--- config.mk ---
export PLATFORM = ihp-sg13g2
export DESIGN_NAME = data_mem_channel_arbiter_flat
export DESIGN_NICKNAME = d
export VERILOG_FILES = /design/src/rtl/data_mem_channel_arbiter_if.sv /design/src/rtl/data_mem_channel_arbiter.sv /design/src/flat_wrapper.sv
export SDC_FILE = /design/constraint.sdc
export NUM_CORES = 1
export LEC_CHECK = 0
export ABC_CLOCK_PERIOD_IN_PS = 11190
export BUFFER_PORTS_ARGS = -buffer_cell sg13g2_buf_2
export CORE_MARGIN = 20
export CORE_UTILIZATION = 25
export DETAILED_ROUTE_END_ITERATION = 8
export HOLD_SLACK_MARGIN = 0.08
export PLACE_DENSITY = 0.55
export SYNTH_ARGS = -nofsm -noshare
export SYNTH_HDL_FRONTEND = slang
export SYNTH_SLANG_ARGS = --single-unit
--- constraint.sdc ---
create_clock -name clk -period 11.19 [get_ports clk]
set_input_delay 1.119 -clock clk [delete_from_list [all_inputs] [get_ports clk]]
set_output_delay 1.119 -clock clk [all_outputs]
set_load 0.1 [all_outputs]
--- src/rtl/data_mem_channel_arbiter_if.sv ---
// Requester-side and memory-side handshake bundle for the data memory channel arbiter.
// The arbiter connects through the slave modport; the requester/memory environment uses master.
interface data_mem_channel_arbiter_if #(
    parameter int NUM_REQ      = 4,
    parameter int NUM_CHANNELS = 2,
    parameter int ADDR_WIDTH   = 32,
    parameter int DATA_WIDTH   = 32
);
    logic [NUM_REQ-1:0]                      req_valid;
    logic [NUM_REQ-1:0]                      req_write;
    logic [NUM_REQ-1:0][ADDR_WIDTH-1:0]      req_addr;
    logic [NUM_REQ-1:0][DATA_WIDTH-1:0]      req_wdata;
    logic [NUM_REQ-1:0]                      req_done;
    logic [NUM_REQ-1:0][DATA_WIDTH-1:0]      req_rdata;

    logic [NUM_CHANNELS-1:0]                 mem_read_valid;
    logic [NUM_CHANNELS-1:0][ADDR_WIDTH-1:0] mem_read_address;
    logic [NUM_CHANNELS-1:0]                 mem_read_ready;
    logic [NUM_CHANNELS-1:0][DATA_WIDTH-1:0] mem_read_data;
    logic [NUM_CHANNELS-1:0]                 mem_write_valid;
    logic [NUM_CHANNELS-1:0][ADDR_WIDTH-1:0] mem_write_address;
    logic [NUM_CHANNELS-1:0][DATA_WIDTH-1:0] mem_write_data;
    logic [NUM_CHANNELS-1:0]                 mem_write_ready;

    modport master (
        output req_valid, req_write, req_addr, req_wdata,
        input  req_done, req_rdata,
        input  mem_read_valid, mem_read_address, mem_write_valid, mem_write_address, mem_write_data,
        output mem_read_ready, mem_read_data, mem_write_ready
    );

    modport slave (
        input  req_valid, req_write, req_addr, req_wdata,
        output req_done, req_rdata,
        output mem_read_valid, mem_read_address, mem_write_valid, mem_write_address, mem_write_data,
        input  mem_read_ready, mem_read_data, mem_write_ready
    );
endinterface

--- src/rtl/data_mem_channel_arbiter.sv ---
// Shares NUM_CHANNELS single-beat data memory channels among NUM_REQ requesters.
// Each IDLE channel grabs the next eligible requester in round-robin order every cycle.
module data_mem_channel_arbiter #(
    parameter int NUM_REQ      = 4,
    parameter int NUM_CHANNELS = 2,
    parameter int ADDR_WIDTH   = 32,
    parameter int DATA_WIDTH   = 32
) (
    input  logic                              clk,
    input  logic                              reset,
    data_mem_channel_arbiter_if.slave         arb_if,
    output logic [$clog2(NUM_CHANNELS+1)-1:0] channels_busy_o
);
    localparam int PTR_W = (NUM_REQ > 1) ? $clog2(NUM_REQ) : 1;
    localparam int CNT_W = $clog2(NUM_CHANNELS + 1);

    typedef enum logic {IDLE, BUSY} chan_state_e;

    chan_state_e                             state_q [NUM_CHANNELS];
    logic [NUM_CHANNELS-1:0][PTR_W-1:0]      owner_q;
    logic [NUM_CHANNELS-1:0]                 write_q;
    logic [NUM_CHANNELS-1:0][ADDR_WIDTH-1:0] addr_q;
    logic [NUM_CHANNELS-1:0][DATA_WIDTH-1:0] wdata_q;
    logic [NUM_CHANNELS-1:0]                 rd_valid_q;
    logic [NUM_CHANNELS-1:0]                 wr_valid_q;
    logic [PTR_W-1:0]                        rr_ptr_q, rr_ptr_d;
    logic [NUM_REQ-1:0]                      done_q, done_d;
    logic [NUM_REQ-1:0][DATA_WIDTH-1:0]      rdata_q;
    logic [CNT_W-1:0]                        busy_q, busy_d;

    logic [NUM_REQ-1:0]                      owned;
    logic [NUM_CHANNELS-1:0]                 grant_valid;
    logic [NUM_CHANNELS-1:0][PTR_W-1:0]      grant_req;
    logic [NUM_CHANNELS-1:0]                 grant_write;
    logic [NUM_CHANNELS-1:0][ADDR_WIDTH-1:0] grant_addr;
    logic [NUM_CHANNELS-1:0][DATA_WIDTH-1:0] grant_wdata;
    logic [NUM_CHANNELS-1:0]                 complete;
    logic [PTR_W-1:0]                        last_grant;
    logic                                    any_grant;

    // Two passes over the requesters: first those at or after rr_ptr, then the wrapped ones.
    always_comb begin : allocate
        logic [NUM_REQ-1:0] avail;
        logic               found;
        owned = '0;
        for (int c = 0; c < NUM_CHANNELS; c++)
            for (int r = 0; r < NUM_REQ; r++)
                if (state_q[c] == BUSY && owner_q[c] == PTR_W'(r)) owned[r] = 1'b1;
        avail       = arb_if.req_valid & ~owned & ~done_q;
        grant_valid = '0;
        grant_req   = '0;
        grant_write = '0;
        grant_addr  = '0;
        grant_wdata = '0;
        last_grant  = '0;
        any_grant   = 1'b0;
        for (int c = 0; c < NUM_CHANNELS; c++) begin
            found = 1'b0;
            if (state_q[c] == IDLE) begin
                for (int pass = 0; pass < 2; pass++)
                    for (int r = 0; r < NUM_REQ; r++)
                        if (!found && avail[r] && ((pass == 0) == (PTR_W'(r) >= rr_ptr_q))) begin
                            found          = 1'b1;
                            avail[r]       = 1'b0;
                            grant_valid[c] = 1'b1;
                            grant_req[c]   = PTR_W'(r);
                            grant_write[c] = arb_if.req_write[r];
                            grant_addr[c]  = arb_if.req_addr[r];
                            grant_wdata[c] = arb_if.req_wdata[r];
                            last_grant     = PTR_W'(r);
                            any_grant      = 1'b1;
                        end
            end
        end
    end

    // Only the ready of the direction a BUSY channel is driving can finish it.
    always_comb begin
        complete = '0;
        done_d   = '0;
        busy_d   = '0;
        rr_ptr_d = rr_ptr_q;
        if (any_grant)
            rr_ptr_d = (last_grant == PTR_W'(NUM_REQ - 1)) ? '0 : last_grant + 1'b1;
        for (int c = 0; c < NUM_CHANNELS; c++) begin
            complete[c] = (state_q[c] == BUSY) &&
                          (write_q[c] ? arb_if.mem_write_ready[c] : arb_if.mem_read_ready[c]);
            if ((state_q[c] == BUSY && !complete[c]) || (state_q[c] == IDLE && grant_valid[c]))
                busy_d = busy_d + 1'b1;
            for (int r = 0; r < NUM_REQ; r++)
                if (complete[c] && owner_q[c] == PTR_W'(r)) done_d[r] = 1'b1;
        end
    end

    // Per-channel IDLE/BUSY machine; valids are flops so they drop the cycle after ready.
    always_ff @(posedge clk or posedge reset) begin
        if (reset) begin
            for (int c = 0; c < NUM_CHANNELS; c++) state_q[c] <= IDLE;
            owner_q    <= '0;
            write_q    <= '0;
            addr_q     <= '0;
            wdata_q    <= '0;
            rd_valid_q <= '0;
            wr_valid_q <= '0;
            rr_ptr_q   <= '0;
            done_q     <= '0;
            rdata_q    <= '0;
            busy_q     <= '0;
        end else begin
            for (int c = 0; c < NUM_CHANNELS; c++) begin
                case (state_q[c])
                    IDLE: begin
                        if (grant_valid[c]) begin
                            state_q[c]    <= BUSY;
                            owner_q[c]    <= grant_req[c];
                            write_q[c]    <= grant_write[c];
                            addr_q[c]     <= grant_addr[c];
                            wdata_q[c]    <= grant_wdata[c];
                            rd_valid_q[c] <= !grant_write[c];
                            wr_valid_q[c] <= grant_write[c];
                        end
                    end
                    BUSY: begin
                        if (complete[c]) begin
                            state_q[c]    <= IDLE;
                            rd_valid_q[c] <= 1'b0;
                            wr_valid_q[c] <= 1'b0;
                            for (int r = 0; r < NUM_REQ; r++)
                                if (!write_q[c] && owner_q[c] == PTR_W'(r))
                                    rdata_q[r] <= arb_if.mem_read_data[c];
                        end
                    end
                    default: state_q[c] <= IDLE;
                endcase
            end
            rr_ptr_q <= rr_ptr_d;
            done_q   <= done_d;
            busy_q   <= busy_d;
        end
    end

    assign arb_if.req_done          = done_q;
    assign arb_if.req_rdata         = rdata_q;
    assign arb_if.mem_read_valid    = rd_valid_q;
    assign arb_if.mem_write_valid   = wr_valid_q;
    assign arb_if.mem_read_address  = addr_q;
    assign arb_if.mem_write_address = addr_q;
    assign arb_if.mem_write_data    = wdata_q;
    assign channels_busy_o          = busy_q;
endmodule

--- src/flat_wrapper.sv ---
// flat-port wrapper written by rule: the top's interface ports become plain ports
module data_mem_channel_arbiter_flat 
#(
    parameter int NUM_REQ      = 4,
    parameter int NUM_CHANNELS = 2,
    parameter int ADDR_WIDTH   = 32,
    parameter int DATA_WIDTH   = 32
)
  (clk, reset, channels_busy_o, arb_if_req_valid, arb_if_req_write, arb_if_req_addr, arb_if_req_wdata, arb_if_req_done, arb_if_req_rdata, arb_if_mem_read_valid, arb_if_mem_read_address, arb_if_mem_write_valid, arb_if_mem_write_address, arb_if_mem_write_data, arb_if_mem_read_ready, arb_if_mem_read_data, arb_if_mem_write_ready);
  data_mem_channel_arbiter_if #(.NUM_REQ(NUM_REQ), .NUM_CHANNELS(NUM_CHANNELS), .ADDR_WIDTH(ADDR_WIDTH), .DATA_WIDTH(DATA_WIDTH)) arb_if_i ();
  input  logic clk;
  input  logic reset;
  output logic [$clog2(NUM_CHANNELS+1)-1:0] channels_busy_o;
  input wire logic [$bits(arb_if_i.req_valid)-1:0] arb_if_req_valid;
  input wire logic [$bits(arb_if_i.req_write)-1:0] arb_if_req_write;
  input wire logic [$bits(arb_if_i.req_addr)-1:0] arb_if_req_addr;
  input wire logic [$bits(arb_if_i.req_wdata)-1:0] arb_if_req_wdata;
  output wire logic [$bits(arb_if_i.req_done)-1:0] arb_if_req_done;
  output wire logic [$bits(arb_if_i.req_rdata)-1:0] arb_if_req_rdata;
  output wire logic [$bits(arb_if_i.mem_read_valid)-1:0] arb_if_mem_read_valid;
  output wire logic [$bits(arb_if_i.mem_read_address)-1:0] arb_if_mem_read_address;
  output wire logic [$bits(arb_if_i.mem_write_valid)-1:0] arb_if_mem_write_valid;
  output wire logic [$bits(arb_if_i.mem_write_address)-1:0] arb_if_mem_write_address;
  output wire logic [$bits(arb_if_i.mem_write_data)-1:0] arb_if_mem_write_data;
  input wire logic [$bits(arb_if_i.mem_read_ready)-1:0] arb_if_mem_read_ready;
  input wire logic [$bits(arb_if_i.mem_read_data)-1:0] arb_if_mem_read_data;
  input wire logic [$bits(arb_if_i.mem_write_ready)-1:0] arb_if_mem_write_ready;
  assign arb_if_i.req_valid = arb_if_req_valid;
  assign arb_if_i.req_write = arb_if_req_write;
  assign arb_if_i.req_addr = arb_if_req_addr;
  assign arb_if_i.req_wdata = arb_if_req_wdata;
  assign arb_if_req_done = arb_if_i.req_done;
  assign arb_if_req_rdata = arb_if_i.req_rdata;
  assign arb_if_mem_read_valid = arb_if_i.mem_read_valid;
  assign arb_if_mem_read_address = arb_if_i.mem_read_address;
  assign arb_if_mem_write_valid = arb_if_i.mem_write_valid;
  assign arb_if_mem_write_address = arb_if_i.mem_write_address;
  assign arb_if_mem_write_data = arb_if_i.mem_write_data;
  assign arb_if_i.mem_read_ready = arb_if_mem_read_ready;
  assign arb_if_i.mem_read_data = arb_if_mem_read_data;
  assign arb_if_i.mem_write_ready = arb_if_mem_write_ready;
  data_mem_channel_arbiter #(.NUM_REQ(NUM_REQ), .NUM_CHANNELS(NUM_CHANNELS), .ADDR_WIDTH(ADDR_WIDTH), .DATA_WIDTH(DATA_WIDTH)) u_core (.clk(clk), .reset(reset), .arb_if(arb_if_i), .channels_busy_o(channels_busy_o));
endmodule
# Word-level counts from Yosys, hierarchy flattened
# Index checks and enable logic that the tools add are counted.
# classes
addsub	2
order_cmp	3
eq_ne	11
n_mux	177
bitwise_logic	9
reduce_logical	80
# op_table
cell	count
$mux W32	36
$mux W128	4
$mux W1	109
$logic_and A1 B1 Y1	54
$mux W2	21
$logic_not A1 Y1	18
$pmux W1 S2	6
$eq A2 B2 Y1 const B	5
$and A4 B4 Y4	2
$not A4 Y4	2
$reduce_and A2 Y1	4
$not A1 Y1	5
$eq A2 B1 Y1 const B	2
$ge A1 B2 Y1 const A	2
$logic_not A2 Y1	2
$mux W4	1
$ne A2 B1 Y1 const B	2
$ne A2 B2 Y1 const B	2
$add A1 B1 Y2 const B	1
$add A2 B1 Y2 const B	1
$ge A2 B2 Y1 const A	1
$logic_or A1 B1 Y1	2
# word_totals
ff_bits	276
output_inout_bits	330
word_cells	303

# Depth between registers and ports, before layout
# Gate-level depths: netlist of the first run.
# depth
ltp_word	74
depth_mapped	15
mapped_depth_nobuf	9

# Least setup slack after synthesis of the first run
# OpenSTA, ideal clock, no wires.
# synth_path
path_kind	in2reg
start	input arb_if_req_valid[1]
end	register u_core.addr_q (netlist bit u_core.arb_if.mem_read_address[32])
setup_time_ns	0.125
t_arrival_ns	2.471
required_time_ns	11.065
setup_slack_ns	8.594
path_stages	12
path_cell_list	nor2b_2 > and3_2 > buf_4 > a221oi_1 > or4_1 > a21o_1 > and2_1 > buf_4 > buf_16 > buf_8 > a221oi_1 > a21oi_1
# synth_between
elab_chain_len	54
elab_cells_between_ends	88
classes_between	mux: 51; bitwise: 2; reduce/logical: 35
# synth_rtl
item	line_no	source
start, declared	flat_wrapper.sv:14	input wire logic [$bits(arb_if_i.req_valid)-1:0] arb_if_req_valid;
$and A4 B4 Y4 * (2 in a row)	data_mem_channel_arbiter.sv:49	avail = arb_if.req_valid & ~owned & ~done_q;
$logic_and A1 B1 Y1 (2 in a row)	data_mem_channel_arbiter.sv:62	if (!found && avail[r] && ((pass == 0) == (PTR_W'(r) >= rr_ptr_q))) begin
$mux W1	data_mem_channel_arbiter.sv:62	
$mux W1	data_mem_channel_arbiter.sv:59	if (state_q[c] == IDLE) begin
$logic_not A1 Y1	data_mem_channel_arbiter.sv:62	
$logic_and A1 B1 Y1 (2 in a row)	data_mem_channel_arbiter.sv:62	
$mux W1	data_mem_channel_arbiter.sv:62	
$mux W1	data_mem_channel_arbiter.sv:59	
[33 not listed]	n/a	
$logic_and A1 B1 Y1 (2 in a row)	data_mem_channel_arbiter.sv:62	
$mux W1	data_mem_channel_arbiter.sv:62	
$mux W1	data_mem_channel_arbiter.sv:59	
$logic_not A1 Y1	data_mem_channel_arbiter.sv:62	
$logic_and A1 B1 Y1 (2 in a row)	data_mem_channel_arbiter.sv:62	
$mux W1	data_mem_channel_arbiter.sv:62	
$mux W1	data_mem_channel_arbiter.sv:59	
$reduce_and A2 Y1 (no source line)	n/a	
end signal, assigned by index	data_mem_channel_arbiter.sv:117	addr_q[c] <= grant_addr[c];
end, declared	data_mem_channel_arbiter.sv:22	logic [NUM_CHANNELS-1:0][ADDR_WIDTH-1:0] addr_q;
# Mark *: on every way between the ends. The rest lies on a longest branch, timed or not. The select of a mux whose other input is x is not followed.
# A chain may end at the register's enable or synchronous reset.

# Worst setup path in the final report of the first run
# layout_path
start	input arb_if_req_valid[0]
end	register u_core.addr_q (netlist bit u_core.arb_if.mem_read_address[43])
# layout_between
elab_chain_len	58
elab_cells_between_ends	94
classes_between	mux: 55; bitwise: 2; reduce/logical: 37
# layout_rtl
item	line_no
$and A4 B4 Y4 * (2 in a row)	data_mem_channel_arbiter.sv:49
$logic_and A1 B1 Y1	data_mem_channel_arbiter.sv:62
$mux W1	data_mem_channel_arbiter.sv:62
$mux W1	data_mem_channel_arbiter.sv:59
$logic_not A1 Y1	data_mem_channel_arbiter.sv:62
$logic_and A1 B1 Y1 (2 in a row)	data_mem_channel_arbiter.sv:62
$mux W1	data_mem_channel_arbiter.sv:62
$mux W1	data_mem_channel_arbiter.sv:59
[38 not listed]	n/a
$logic_and A1 B1 Y1 (2 in a row)	data_mem_channel_arbiter.sv:62
$mux W1	data_mem_channel_arbiter.sv:62
$mux W1	data_mem_channel_arbiter.sv:59
$logic_not A1 Y1	data_mem_channel_arbiter.sv:62
$logic_and A1 B1 Y1 (2 in a row)	data_mem_channel_arbiter.sv:62
$mux W1	data_mem_channel_arbiter.sv:62
$mux W1	data_mem_channel_arbiter.sv:59
$reduce_and A2 Y1 (no source line)	n/a
# Marks and branches as above.

==> flow_metrics.py, run 1 <==
metrics = {
    "global_route": {
        "use_metal4_pct": 0.383,
        "grt_util_all_layers_pct": 9.09,
        "grt_first_pass_wirelength_mm": 145,
        "number_of_antenna_violations_at_the_first_check_in_global_routing": 2,
        "grt_util_metal2_pct": 19.3,
        "grt_max_degree": 9,
        "use_metal3_pct": 16.9,
        "grt_pass1_vias": 17500,
        "grt-busiest-layer": "Metal2",
        "congestion_overflow_gr": 0,
    },
    "routing": {
        "detailedRoute.firstIterationViolations": 1170,
        "routed_wirelength_normalized_by_instance_count_microns": 39.8,
        "routed_wl_mm": 104,
        "via_per_inst": 6.45,
        "final_antenna_net_count": 0,
        "num_vias": 16800,
        "number_of_iterations_in_the_first_detailed_routing_pass": 7,
        "drc": 0,
    },
    "floorplanning": {
        "die_area_sq_um": 142000,
        "core_area_sq_um": 112000,
        "tapcell.inserted": 0,
        "dieWidth_microns": 377,
        "floorplan.initialDensity_pct": 25.4,
        "ioPinCount": 664,
        "die_h_microns": 377,
        "std_cell_rows": 88,
    },
    "outcome": {
        "outcome": "complete, no violations",
    },
    "layout": {
        "layout-drive-gt1-share_pct": 27.8,
        "flow.area_growth_from_synthesis_pct": 27.2,
        "finish.instance_area_sq_um": 36200,
        "most_common_cell_after_layout_fill_and_taps_aside": "sg13g2_buf_2",
        "antenna_cells_inserted": 0,
        "layout_common_cells": "sg13g2_buf_2, sg13g2_dfrbpq_1, sg13g2_a21oi_1",
        "num-nets-final": 2933,
    },
    "worst_setup_path": {
        "crit_required_ns": 11.34,
        "critPathMaxFanout": 8,
        "regToRegEndpoint": "u_core.arb_if.mem_read_address[43]",
        "startpoint_type": "input pin",
        "worst_path_most_repeated_cell": "sg13g2_buf_1",
        "crit-reg2reg-launch": "u_core.owner_q[3]",
        "worst_path_largest_cell_delay_ns": 0.23,
        "cp-end-kind": "flip-flop",
        "crit_path_top_delay_cell": "sg13g2_buf_1",
        "regToRegSetupSlack_ns": 7.71,
        "timing.critical_path.cells": "buf_2 -> nand2b_1 -> a221oi_1 -> buf_1 -> buf_1 -> buf_1 -> a21o_2 -> nor2b_1 -> a21oi_1 -> nand3b_1 -> nand2_2 -> buf_1 -> buf_1 -> buf_1 -> buf_1 -> buf_1 -> buf_1 -> a221oi_1 -> a21oi_1",
        "worstPathArrival_ns": 4.17,
        "path_type_of_the_worst_setup_path": "input pin to flip-flop",
        "rr_worst_depth": 19,
    },
    "clock_tree": {
        "cts_root_buffer": "sg13g2_buf_16",
        "cts-htree-levels": 3,
        "ctsLongestPathBuffers": 3,
        "clk_pin_slew_ns": 0.03,
        "tritoncts_clock_tree": "built",
        "worstSkewPairLatency_ns": 0.28,
        "cts_hold_buffers": 0,
        "clock_sinks": 276,
        "postCtsSetupBuffers": 0,
        "tritoncts.num_buffers": 44,
        "cts_resized": 0,
    },
    "yosys": {
        "ys_seq_elements": 276,
        "ys.warnings.count": 1,
        "syn_area_sq_um": 28500,
        "synth_seq_area_share_pct": 47.5,
        "synth_fp_nets": 2205,
        "synthSimpleGateAreaFrac_pct": 14.9,
        "synth.area.mux_share_pct": 0.255,
        "post_synth_num_cell_types": 37,
        "postSynthCellCount": 1871,
        "synth-compound-area-share_pct": 27.4,
        "post_synth_xor_area_fraction_pct": 0.153,
        "yosys_most_used_dff": "sg13g2_dfrbpq_1",
        "combinational_family_with_the_most_area_after_synthesis": "compound AO/OA/AOI/OAI gates",
        "synthesis.area_per_instance_sq_um": 15.2,
    },
    "power": {
        "share_seq_of_total_power_pct": 31.5,
        "vdd_drop_max_mv": 2.79,
        "p_switching_mw": 3.48,
        "clock_network_power_share_pct": 13.9,
        "cell_internal_pwr_mw": 3.52,
        "p_per_area_nw_per_um2": 193,
        "report.power.total_mw": 7.00,
        "switching_share_of_power_pct": 49.7,
        "total_leakage_power_nw": 4940,
        "logic_pwr_share_pct": 54.6,
    },
    "sta": {
        "totalNegativeSetupSlack_ns": 0,
        "timing.final.hold_violations": 0,
        "finalSetupViolations": 0,
        "timing.clock.skew_ns": 0.00970,
        "period_minus_slack_ns": 4.02,
        "worstMarginPinSlew_ns": 0.585,
        "rsz0062_at_grt": "false",
        "timing.final.crit_share_pct": 35.9,
        "relSlewSlack_pct": 76.7,
        "fmax_ghz": 0.249,
        "maxSlewViolCount": 0,
        "finalHoldWorstSlack_ns": 0.302,
        "max_fanout_violation_count": 0,
    },
    "placement": {
        "place_congestion": 0.683,
        "placed_cell_area_sq_um": 34000,
        "io_buffer_count": 663,
        "dp.final_hpwl_mm": 87.8,
    },
    "worst_hold_path": {
        "min_delay_endpoint": "u_core.arb_if.mem_write_data[32]",
        "hold_path.startpoint": "u_core.arb_if.mem_write_data[32]",
        "timing.hold.worst.class": "flip-flop to flip-flop",
        "min_path_cells": 2,
    },
    "run": {
        "max-cap-violations": 0,
    },
}
-- power by group through the flow --
stage	combinational, mW	clock, mW	sequential (mW)
floorplan	1.69	0	3.54
detailed placement	3.80	0	2.21
global route	4.03	1.01	2.24
CTS	3.81	0.977	2.21
global placement	3.78	0	2.21
finish	3.82	0.972	2.21
-- per-layer routing --
metal | vias up | wire length [microns]
Metal1 | 8190 | -
Metal2 | 8003 | 46800
Metal3 | 563 | 53000
Metal4 | 30 | 3630
Metal5 | - | 97
-- area by class of cell --
class	instances	area, sq um
Clock buffer	49	2220
Clock inverter	1	10.9
Fill cell	7471	75900
Inverter	79	432
Multi-Input combinational cell	1281	12200
Sequential cell	276	13500
Timing Repair Buffer	917	7860
-- Yosys cell counts, types with 11 or more instances --
master | n | share of area (%)
sg13g2_nand2_1 | 207 | 5.3
sg13g2_o21ai_1 | 214 | 6.8
sg13g2_nor2b_1 | 134 | 4.3
sg13g2_nor2_1 | 91 | 2.3
sg13g2_inv_1 | 78 | 1.5
sg13g2_buf_2 | 60 | 1.9
sg13g2_dfrbpq_1 | 276 | 48
sg13g2_buf_1 | 136 | 3.5
sg13g2_a21oi_1 | 269 | 8.6
sg13g2_nand3_1 | 11 | 0.35
sg13g2_and2_1 | 12 | 0.38
sg13g2_a21o_1 | 71 | 3.2
sg13g2_a221oi_1 | 73 | 3.7
sg13g2_a22oi_1 | 134 | 5.1
sg13g2_buf_4 | 14 | 0.71
sg13g2_buf_8 | 24 | 2.0
-- metrics by stage --
step | util, % | worst slack, ns | cells
final | 32.3 | 7.17 | 2603
after global routing | 32.3 | 6.95 | 2603
after CTS | 32.3 | 7.31 | 2603
after detailed placement | 30.3 | 6.98 | 2553
after global placement | 30.3 | 7.09 | 2553
after floorplan | - | 5.20 | 1871
-- flip-flops by register name, indices dropped and copies added, names as in the netlist --
name	count
u_core.write_q	2
u_core.state_q	2
u_core.arb_if.mem_write_valid	2
u_core.owner_q	4
u_core.rr_ptr_q	2
u_core.arb_if.mem_read_address	64
u_core.arb_if.mem_write_data	64
u_core.arb_if.mem_read_valid	2
u_core.arb_if.req_done	4
u_core.arb_if.req_rdata	128
u_core.channels_busy_o	2
-- cells by family after synthesis --
group           Yosys count
compound gates          762
xor+xnor                  3
simple gates            512
mux                       4
buf+inv                 314
flops                   276
-- worst max-delay path, delay by kind of cell --
| family | cells | cell delay [ns] |
|---|---|---|
| AOI/OAI and AO/OA | 5 | 0.65 |
| buffers and inverters | 10 | 1.75 |
| and+or+nand+nor | 4 | 0.61 |
-- how the worst max path moves through the flow --
stage,from,to,depth (start not counted)
6_report,arb_if_req_valid[0],u_core.arb_if.mem_read_address[43],19
5_1_grt,arb_if_req_valid[0],u_core.arb_if.mem_read_address[44],19
4_1_cts,arb_if_req_valid[0],u_core.arb_if.mem_write_data[61],19
2_1_floorplan,reset,u_core.arb_if.mem_read_address[0],1
3_5_place_dp,arb_if_req_valid[0],u_core.arb_if.mem_write_data[61],19
3_3_place_gp,arb_if_req_valid[0],u_core.arb_if.mem_read_address[39],19
(Power assumes the default switching activity.)
==> run 2: changes to the inputs <==
ABC_AREA = 1   (was unset)
ABC_CLOCK_PERIOD_IN_PS = 3700   (was 11190)
PLACE_DENSITY = 0.54   (was 0.55)
clock period = 3.7 ns   (was 11.19 ns; I/O delays follow)
==> run 2 against run 1 <==
Global-route usage grew 0.18 points. Synthesized cell count grew 3.6%. Core utilization grew 0.16 points. Via count grew 0.24%. Clock skew shrank 0.0020 ns. Count of clock-buffer cells in the layout is the same. Sequential share of layout area shrank 0.35 points. Hold slack lost 0.020 ns. Register-to-register slack lost 6.7 ns. Non-clock buffer count shrank 11. Largest power group unchanged. Highest routed layer unchanged.
==> flow_metrics.py, run 2 <==
metrics = {
    "outcome": {
        "outcome": "complete, no violations",
    },
    "placement": {
        "io_buffer_count": 663,
        "dpl.cell_count": 2631,
        "dp_worst_setup_slack_ns": 0.858,
        "place_congestion": 0.670,
        "dp.final_hpwl_mm": 89.6,
    },
    "worst_setup_path": {
        "worstPathArrival_ns": 2.89,
        "critPathMaxFanout": 8,
        "startpoint_type": "flip-flop",
        "crit_required_ns": 3.86,
        "cp-end-kind": "flip-flop",
        "path_type_of_the_worst_setup_path": "flip-flop to flip-flop",
    },
    "clock_tree": {
        "cts-htree-levels": 3,
        "cts_resized": 0,
        "worstSkewPairLatency_ns": 0.28,
        "tritoncts.num_buffers": 44,
        "postCtsSetupBuffers": 0,
        "clock_sinks": 276,
        "clk_pin_slew_ns": 0.03,
        "tritoncts_clock_tree": "built",
        "cts_root_buffer": "sg13g2_buf_16",
        "cts_hold_buffers": 0,
        "ctsLongestPathBuffers": 3,
    },
    "yosys": {
        "post_synth_num_cell_types": 28,
        "yosys.cell_count.top_type": "sg13g2_nand2_1",
        "synth.top_cells.by_area": "sg13g2_dfrbpq_1, sg13g2_nand2_1, sg13g2_nand3_1",
        "ys.warnings.count": 1,
        "synth_fp_nets": 2272,
        "ys_seq_elements": 276,
        "post_synth_most_frequent_cells": "sg13g2_nand2_1, sg13g2_nand3_1, sg13g2_dfrbpq_1, sg13g2_buf_1, sg13g2_a22oi_1",
        "syn_area_sq_um": 28700,
        "synthDominantCellAreaShare_pct": 47.1,
        "synthesis.area_per_instance_sq_um": 14.8,
        "synth_largest_area_cell": "sg13g2_dfrbpq_1",
        "synth_seq_area_share_pct": 47.1,
        "yosys_most_used_dff": "sg13g2_dfrbpq_1",
        "postSynthCellCount": 1938,
    },
    "global_route": {
        "grt_pass1_vias": 17500,
        "number_of_antenna_violations_at_the_first_check_in_global_routing": 0,
        "grt-busiest-layer": "Metal2",
        "grt_first_pass_wirelength_mm": 149,
        "congestion_overflow_gr": 0,
        "grt_util_all_layers_pct": 9.27,
        "use_metal3_pct": 17.1,
        "grt_util_metal2_pct": 20.1,
        "use_metal4_pct": 0.170,
        "grt_max_degree": 9,
    },
    "sta": {
        "maxSlewViolCount": 0,
        "timing.final.crit_share_pct": 73.8,
        "period_minus_slack_ns": 2.73,
        "totalNegativeSetupSlack_ns": 0,
        "relSlewSlack_pct": 78.5,
        "finalSetupViolations": 0,
        "timing.final.hold_violations": 0,
        "max_fanout_violation_count": 0,
        "rsz0062_at_grt": "false",
        "worstMarginPinSlew_ns": 0.539,
        "finalHoldWorstSlack_ns": 0.282,
        "fmax_ghz": 0.366,
        "timing.clock.skew_ns": 0.00768,
        "postLayoutSetupSlackWorst_ns": 0.968,
    },
    "floorplanning": {
        "ioPinCount": 664,
        "die_h_microns": 379,
        "core_area_sq_um": 113000,
        "tapcell.inserted": 0,
        "floorplan.initialDensity_pct": 25.5,
        "dieWidth_microns": 379,
        "std_cell_rows": 88,
        "die_area_sq_um": 144000,
    },
    "run": {
        "max-cap-violations": 0,
    },
    "layout": {
        "largest_register_ff_count": 128,
        "layout_common_cells": "sg13g2_buf_2, sg13g2_nand2_1, sg13g2_nand3_1",
        "num-fill-cells": 7504,
        "flow.area_growth_from_synthesis_pct": 27.4,
        "layoutNonFillerInstCount": 2681,
        "most_common_cell_after_layout_fill_and_taps_aside": "sg13g2_buf_2",
        "post-route-util_pct": 32.5,
        "layout-drive-gt1-share_pct": 32.1,
        "antenna_cells_inserted": 0,
        "num-nets-final": 3011,
    },
    "power": {
        "vdd_drop_max_mv": 13.7,
        "p_per_area_nw_per_um2": 620,
        "total_leakage_power_nw": 4960,
    },
    "routing": {
        "final_antenna_net_count": 0,
        "via_per_inst": 6.28,
        "number_of_iterations_in_the_first_detailed_routing_pass": 5,
        "routed_wirelength_normalized_by_instance_count_microns": 39.5,
        "detailedRoute.firstIterationViolations": 1062,
        "drc": 0,
        "num_vias": 16800,
        "routed_wl_mm": 106,
    },
    "worst_hold_path": {
        "timing.hold.worst.class": "input pin to flip-flop",
    },
}
-- run 2: cell count changes after synthesis, sizes merged, moves of 52 or more --
cell / change
nand3: +272
nand2: +263
o21ai: -203
nor2b: -104
a21oi: -88
a21o: -72
and2: +52
-- run 2: path summary, 6_finish.rpt --
kind	from	end	slack, ns	cells after the start
min	arb_if_req_addr[82]	u_core.arb_if.mem_read_address[18]	0.28	3
max	u_core.state_q[0]	u_core.arb_if.mem_read_address[33]	0.97	19
max in group asynchronous	reset	u_core.arb_if.req_rdata[112]	2.29	6
min reg2reg	u_core.arb_if.mem_write_data[6]	u_core.arb_if.mem_write_data[6]	0.29	2
max reg2reg	u_core.state_q[0]	u_core.arb_if.mem_read_address[33]	0.97	19
min in group asynchronous	reset	u_core.arb_if.mem_write_data[8]	0.55	3
-- run 2: logic make-up after synthesis --
kind of cell / after synthesis / share of synthesized area [%]
simple gates: 1006 / 28.8
xor+xnor: 1 / 0.0506
flops: 276 / 47.1
buf+inv: 292 / 9.30
compound gates: 363 / 14.8
-- run 2: per-layer routing --
metal | vias up | wire (microns)
Metal5 | - | 44
Metal4 | 9 | 3660
Metal3 | 563 | 54500
Metal2 | 7994 | 47800
Metal1 | 8260 | -
-- run 2: final cells by class --
| type | count | area [sq um] | share of cell area [%] |
|---|---|---|---|
| flip-flops and latches | 276 | 13500 | 37.0 |
| multi-input cells | 1370 | 12500 | 34.2 |
| repair buffers | 906 | 7810 | 21.4 |
| clock buffers | 49 | 2220 | 6.08 |
| inverters | 79 | 472 | 1.29 |
| clock inverters | 1 | 10.9 | 0.0298 |
-- run 2: worst max-delay path, stage by stage (launching register included) --
cell	delay, ns
sg13g2_dfrbpq_1	0.30
sg13g2_inv_4	0.10
sg13g2_nor3_1	0.14
sg13g2_nor2_1	0.06
sg13g2_nand2_1	0.06
sg13g2_inv_1	0.08
sg13g2_nor3_2	0.16
sg13g2_nand3_1	0.14
sg13g2_nand2_2	0.07
sg13g2_nand2_2	0.06
sg13g2_nand2_2	0.06
sg13g2_nand3_1	0.17
sg13g2_nor2_2	0.08
sg13g2_nand3_1	0.21
sg13g2_nand2_2	0.22
sg13g2_buf_4	0.19
sg13g2_buf_1	0.26
sg13g2_nand2_1	0.10
sg13g2_and2_1	0.10
sg13g2_a21oi_2	0.06
-- run 2: report_power, final --
part           internal [mW]  switching (mW)  total, mW
Combinational           2.84            9.96       12.8
Clock                   1.93           0.997       2.93
Sequential              6.18           0.764       6.94
Total                   10.9            11.7       22.7
-- run 2: stage by stage --
stage | cell area [sq um] | power [mW]
global placement | 34300 | 19.6
finish | 36600 | 22.7
CTS | 36600 | 22.7
floorplan | 28700 | 16.9
detailed placement | 34300 | 19.8
global route | 36600 | 23.7
==> run 3: changes to the inputs <==
ABC_CLOCK_PERIOD_IN_PS = 2550   (was 3700)
clock period = 2.55 ns   (was 3.7 ns; I/O delays follow)
==> run 3 against run 2 <==
Design area up 1.9%. Combinational power up 49%. Hold slack worse by 0.11 ns. Critical path depth down 1. Largest power group unchanged. Worst setup slack worse by 0.74 ns. Sequential share of layout area down 0.69 points. Power up 47%. Critical path type unchanged. Final cell count up 1.6%. Wire length up 1.4%.
==> flow_metrics.py, run 3 (synthesis gave the netlist of run 2 again) <==
metrics = {
    "sta": {
        "worstMarginPinSlew_ns": 0.530,
        "relSlewSlack_pct": 78.9,
        "max_fanout_violation_count": 0,
        "period_minus_slack_ns": 2.32,
        "timing.final.crit_share_pct": 91.1,
        "fmax_ghz": 0.430,
        "timing.clock.skew_ns": 0.00806,
        "rsz0062_at_grt": "false",
        "timing.final.hold_violations": 0,
        "postLayoutSetupSlackWorst_ns": 0.226,
        "finalSetupViolations": 0,
        "totalNegativeSetupSlack_ns": 0,
        "maxSlewViolCount": 0,
    },
    "clock_tree": {
        "cts_root_buffer": "sg13g2_buf_16",
        "cts-htree-levels": 3,
        "tritoncts.num_buffers": 44,
        "clk_pin_slew_ns": 0.03,
        "ctsLongestPathBuffers": 3,
        "clock_sinks": 276,
        "tritoncts_clock_tree": "built",
        "worstSkewPairLatency_ns": 0.28,
    },
    "routing": {
        "num_vias": 16900,
        "routed_wirelength_normalized_by_instance_count_microns": 39.4,
        "route.metal4.wl_mm": 3.24,
        "number_of_iterations_in_the_first_detailed_routing_pass": 6,
        "routed_wl_mm": 107,
        "final_antenna_net_count": 0,
        "drc": 0,
        "detailroute.wirelength.metal3_mm": 56.1,
        "drt-metal2-wl_mm": 48.0,
        "detailedRoute.firstIterationViolations": 1053,
        "via_per_inst": 6.19,
    },
    "floorplanning": {
        "floorplan.initialDensity_pct": 25.5,
        "dieWidth_microns": 379,
        "tapcell.inserted": 0,
        "die_area_sq_um": 144000,
        "core_area_sq_um": 113000,
        "std_cell_rows": 88,
        "ioPinCount": 664,
        "die_h_microns": 379,
    },
    "worst_setup_path": {
        "cp-end-kind": "flip-flop",
        "crit_required_ns": 2.70,
        "worst_path_most_repeated_cell": "sg13g2_nand2_2",
        "worstPathArrival_ns": 2.47,
        "critPathMaxFanout": 8,
        "worst_path_largest_cell_delay_ns": 0.31,
        "timing.critical_path.cells": "inv_8 -> nor3_2 -> inv_1 -> nand3_1 -> nand2_2 -> nor3_2 -> nand3_1 -> nand2_2 -> nand2_2 -> nand2_2 -> nand3_1 -> nor2_2 -> nand3_1 -> nand2_2 -> buf_2 -> buf_2 -> a21oi_1 -> a21oi_1",
        "crit_path_top_delay_cell": "sg13g2_dfrbpq_1",
        "startpoint_type": "flip-flop",
        "path_type_of_the_worst_setup_path": "flip-flop to flip-flop",
    },
    "layout": {
        "layout-drive-gt1-share_pct": 33.7,
        "antenna_cells_inserted": 0,
        "most_common_cell_after_layout_fill_and_taps_aside": "sg13g2_buf_2",
        "num-nets-final": 3055,
        "layoutNonFillerInstCount": 2725,
        "layout_common_cells": "sg13g2_buf_2, sg13g2_nand2_1, sg13g2_nand3_1",
        "largest_register_ff_count": 128,
        "flow.area_growth_from_synthesis_pct": 29.8,
    },
    "power": {
        "logic_pwr_share_pct": 57.1,
        "clock_network_power_share_pct": 12.7,
        "switching_share_of_power_pct": 51.0,
        "p_per_area_nw_per_um2": 897,
        "share_seq_of_total_power_pct": 30.1,
        "cell_internal_pwr_mw": 16.4,
        "report.power.total_mw": 33.4,
        "vdd_drop_max_mv": 21.0,
        "total_leakage_power_nw": 4920,
        "p_switching_mw": 17.0,
    },
    "global_route": {
        "grt_first_pass_wirelength_mm": 150,
        "congestion_overflow_gr": 0,
        "grt_util_all_layers_pct": 9.37,
        "number_of_antenna_violations_at_the_first_check_in_global_routing": 0,
        "grt_pass1_vias": 17700,
        "grt_max_degree": 9,
    },
    "placement": {
        "io_buffer_count": 663,
        "dp_worst_setup_slack_ns": 0.0633,
        "place_congestion": 0.682,
        "dp.final_hpwl_mm": 90.9,
        "dpl.cell_count": 2675,
    },
    "run": {
        "max-cap-violations": 0,
    },
    "outcome": {
        "outcome": "complete, no violations",
    },
    "worst_hold_path": {
        "timing.hold.worst.class": "input pin to flip-flop",
    },
}
-- run 3: cell types whose count changed in the layout (fill, tap and decap cells not counted), moves of 2 or more --
cell / previous run / this run
sg13g2_buf_1: 229 / 218
sg13g2_buf_8: 0 / 15
sg13g2_buf_4: 2 / 12
sg13g2_inv_2: 6 / 4
sg13g2_inv_4: 2 / 4
sg13g2_buf_2: 675 / 705
-- run 3: critical path, delay by kind of cell, from the launching register on --
family / cells / cell delay (ns)
AND/OR/NAND/NOR: 12 / 1.27
buffers and inverters: 4 / 0.44
flip-flops: 1 / 0.31
AO/OA/AOI/OAI: 2 / 0.17
-- run 3: worst paths after layout --
path	from	end	slack (ns)	cells past startpoint
setup / recovery	u_core.state_q[1]	u_core.arb_if.mem_read_address[61]	0.23	18
hold / removal	arb_if_req_addr[82]	u_core.arb_if.mem_read_address[18]	0.17	3
setup reg to reg	u_core.state_q[1]	u_core.arb_if.mem_read_address[61]	0.23	18
hold reg to reg	u_core.arb_if.mem_write_data[3]	u_core.arb_if.mem_write_data[3]	0.29	2
max in group asynchronous	reset	u_core.arb_if.req_rdata[32]	1.38	6
min in group asynchronous	reset	u_core.arb_if.mem_write_data[38]	0.24	2
-- run 3: repair_timing --
| action | CTS | global route |
|---|---|---|
| setup endpoints to repair | 0 | 28 |
| hold buffers | 0 | 0 |
| setup buffers | 0 | 0 |
| endpoints found under the hold margin | 0 | 0 |
| resized for setup | 0 | 3 |
-- run 3: power groups by stage --
stage | clock network (mW) | registers (mW) | logic (mW)
after floorplan | 0 | 16.2 | 8.26
after global placement | 0 | 10.1 | 18.9
after detailed placement | 0 | 10.1 | 19.1
after CTS | 4.30 | 10.1 | 19.1
after global routing | 4.46 | 10.2 | 20.1
final | 4.26 | 10.1 | 19.1
-- run 3: layout make-up --
cell class | instances | area [sq um]
Fill cell | 7541 | 75300
Timing Repair Buffer | 950 | 8510
Clock inverter | 1 | 10.9
Sequential cell | 276 | 13500
Inverter | 79 | 479
Multi-Input combinational cell | 1370 | 12500
Clock buffer | 49 | 2220
-- run 3: layer usage --
metal   up-vias  part of all wire (%)  global-route usage [%]
Metal5        -                 0.033                       0
Metal4        7                   3.0                   0.161
Metal3      526                    52                    17.6
Metal2     7984                    45                    19.9
Metal1     8352                     -                       -
-- run 3: through the flow --
step	area (sq um)	utilization, %	hold slack [ns]
global route	37300	33.1	0.119
finish	37300	33.1	0.170
global placement	35000	31.1	0.280
detailed placement	35000	31.1	0.281
floorplan	28700	-	0.279
CTS	37200	33.1	0.119
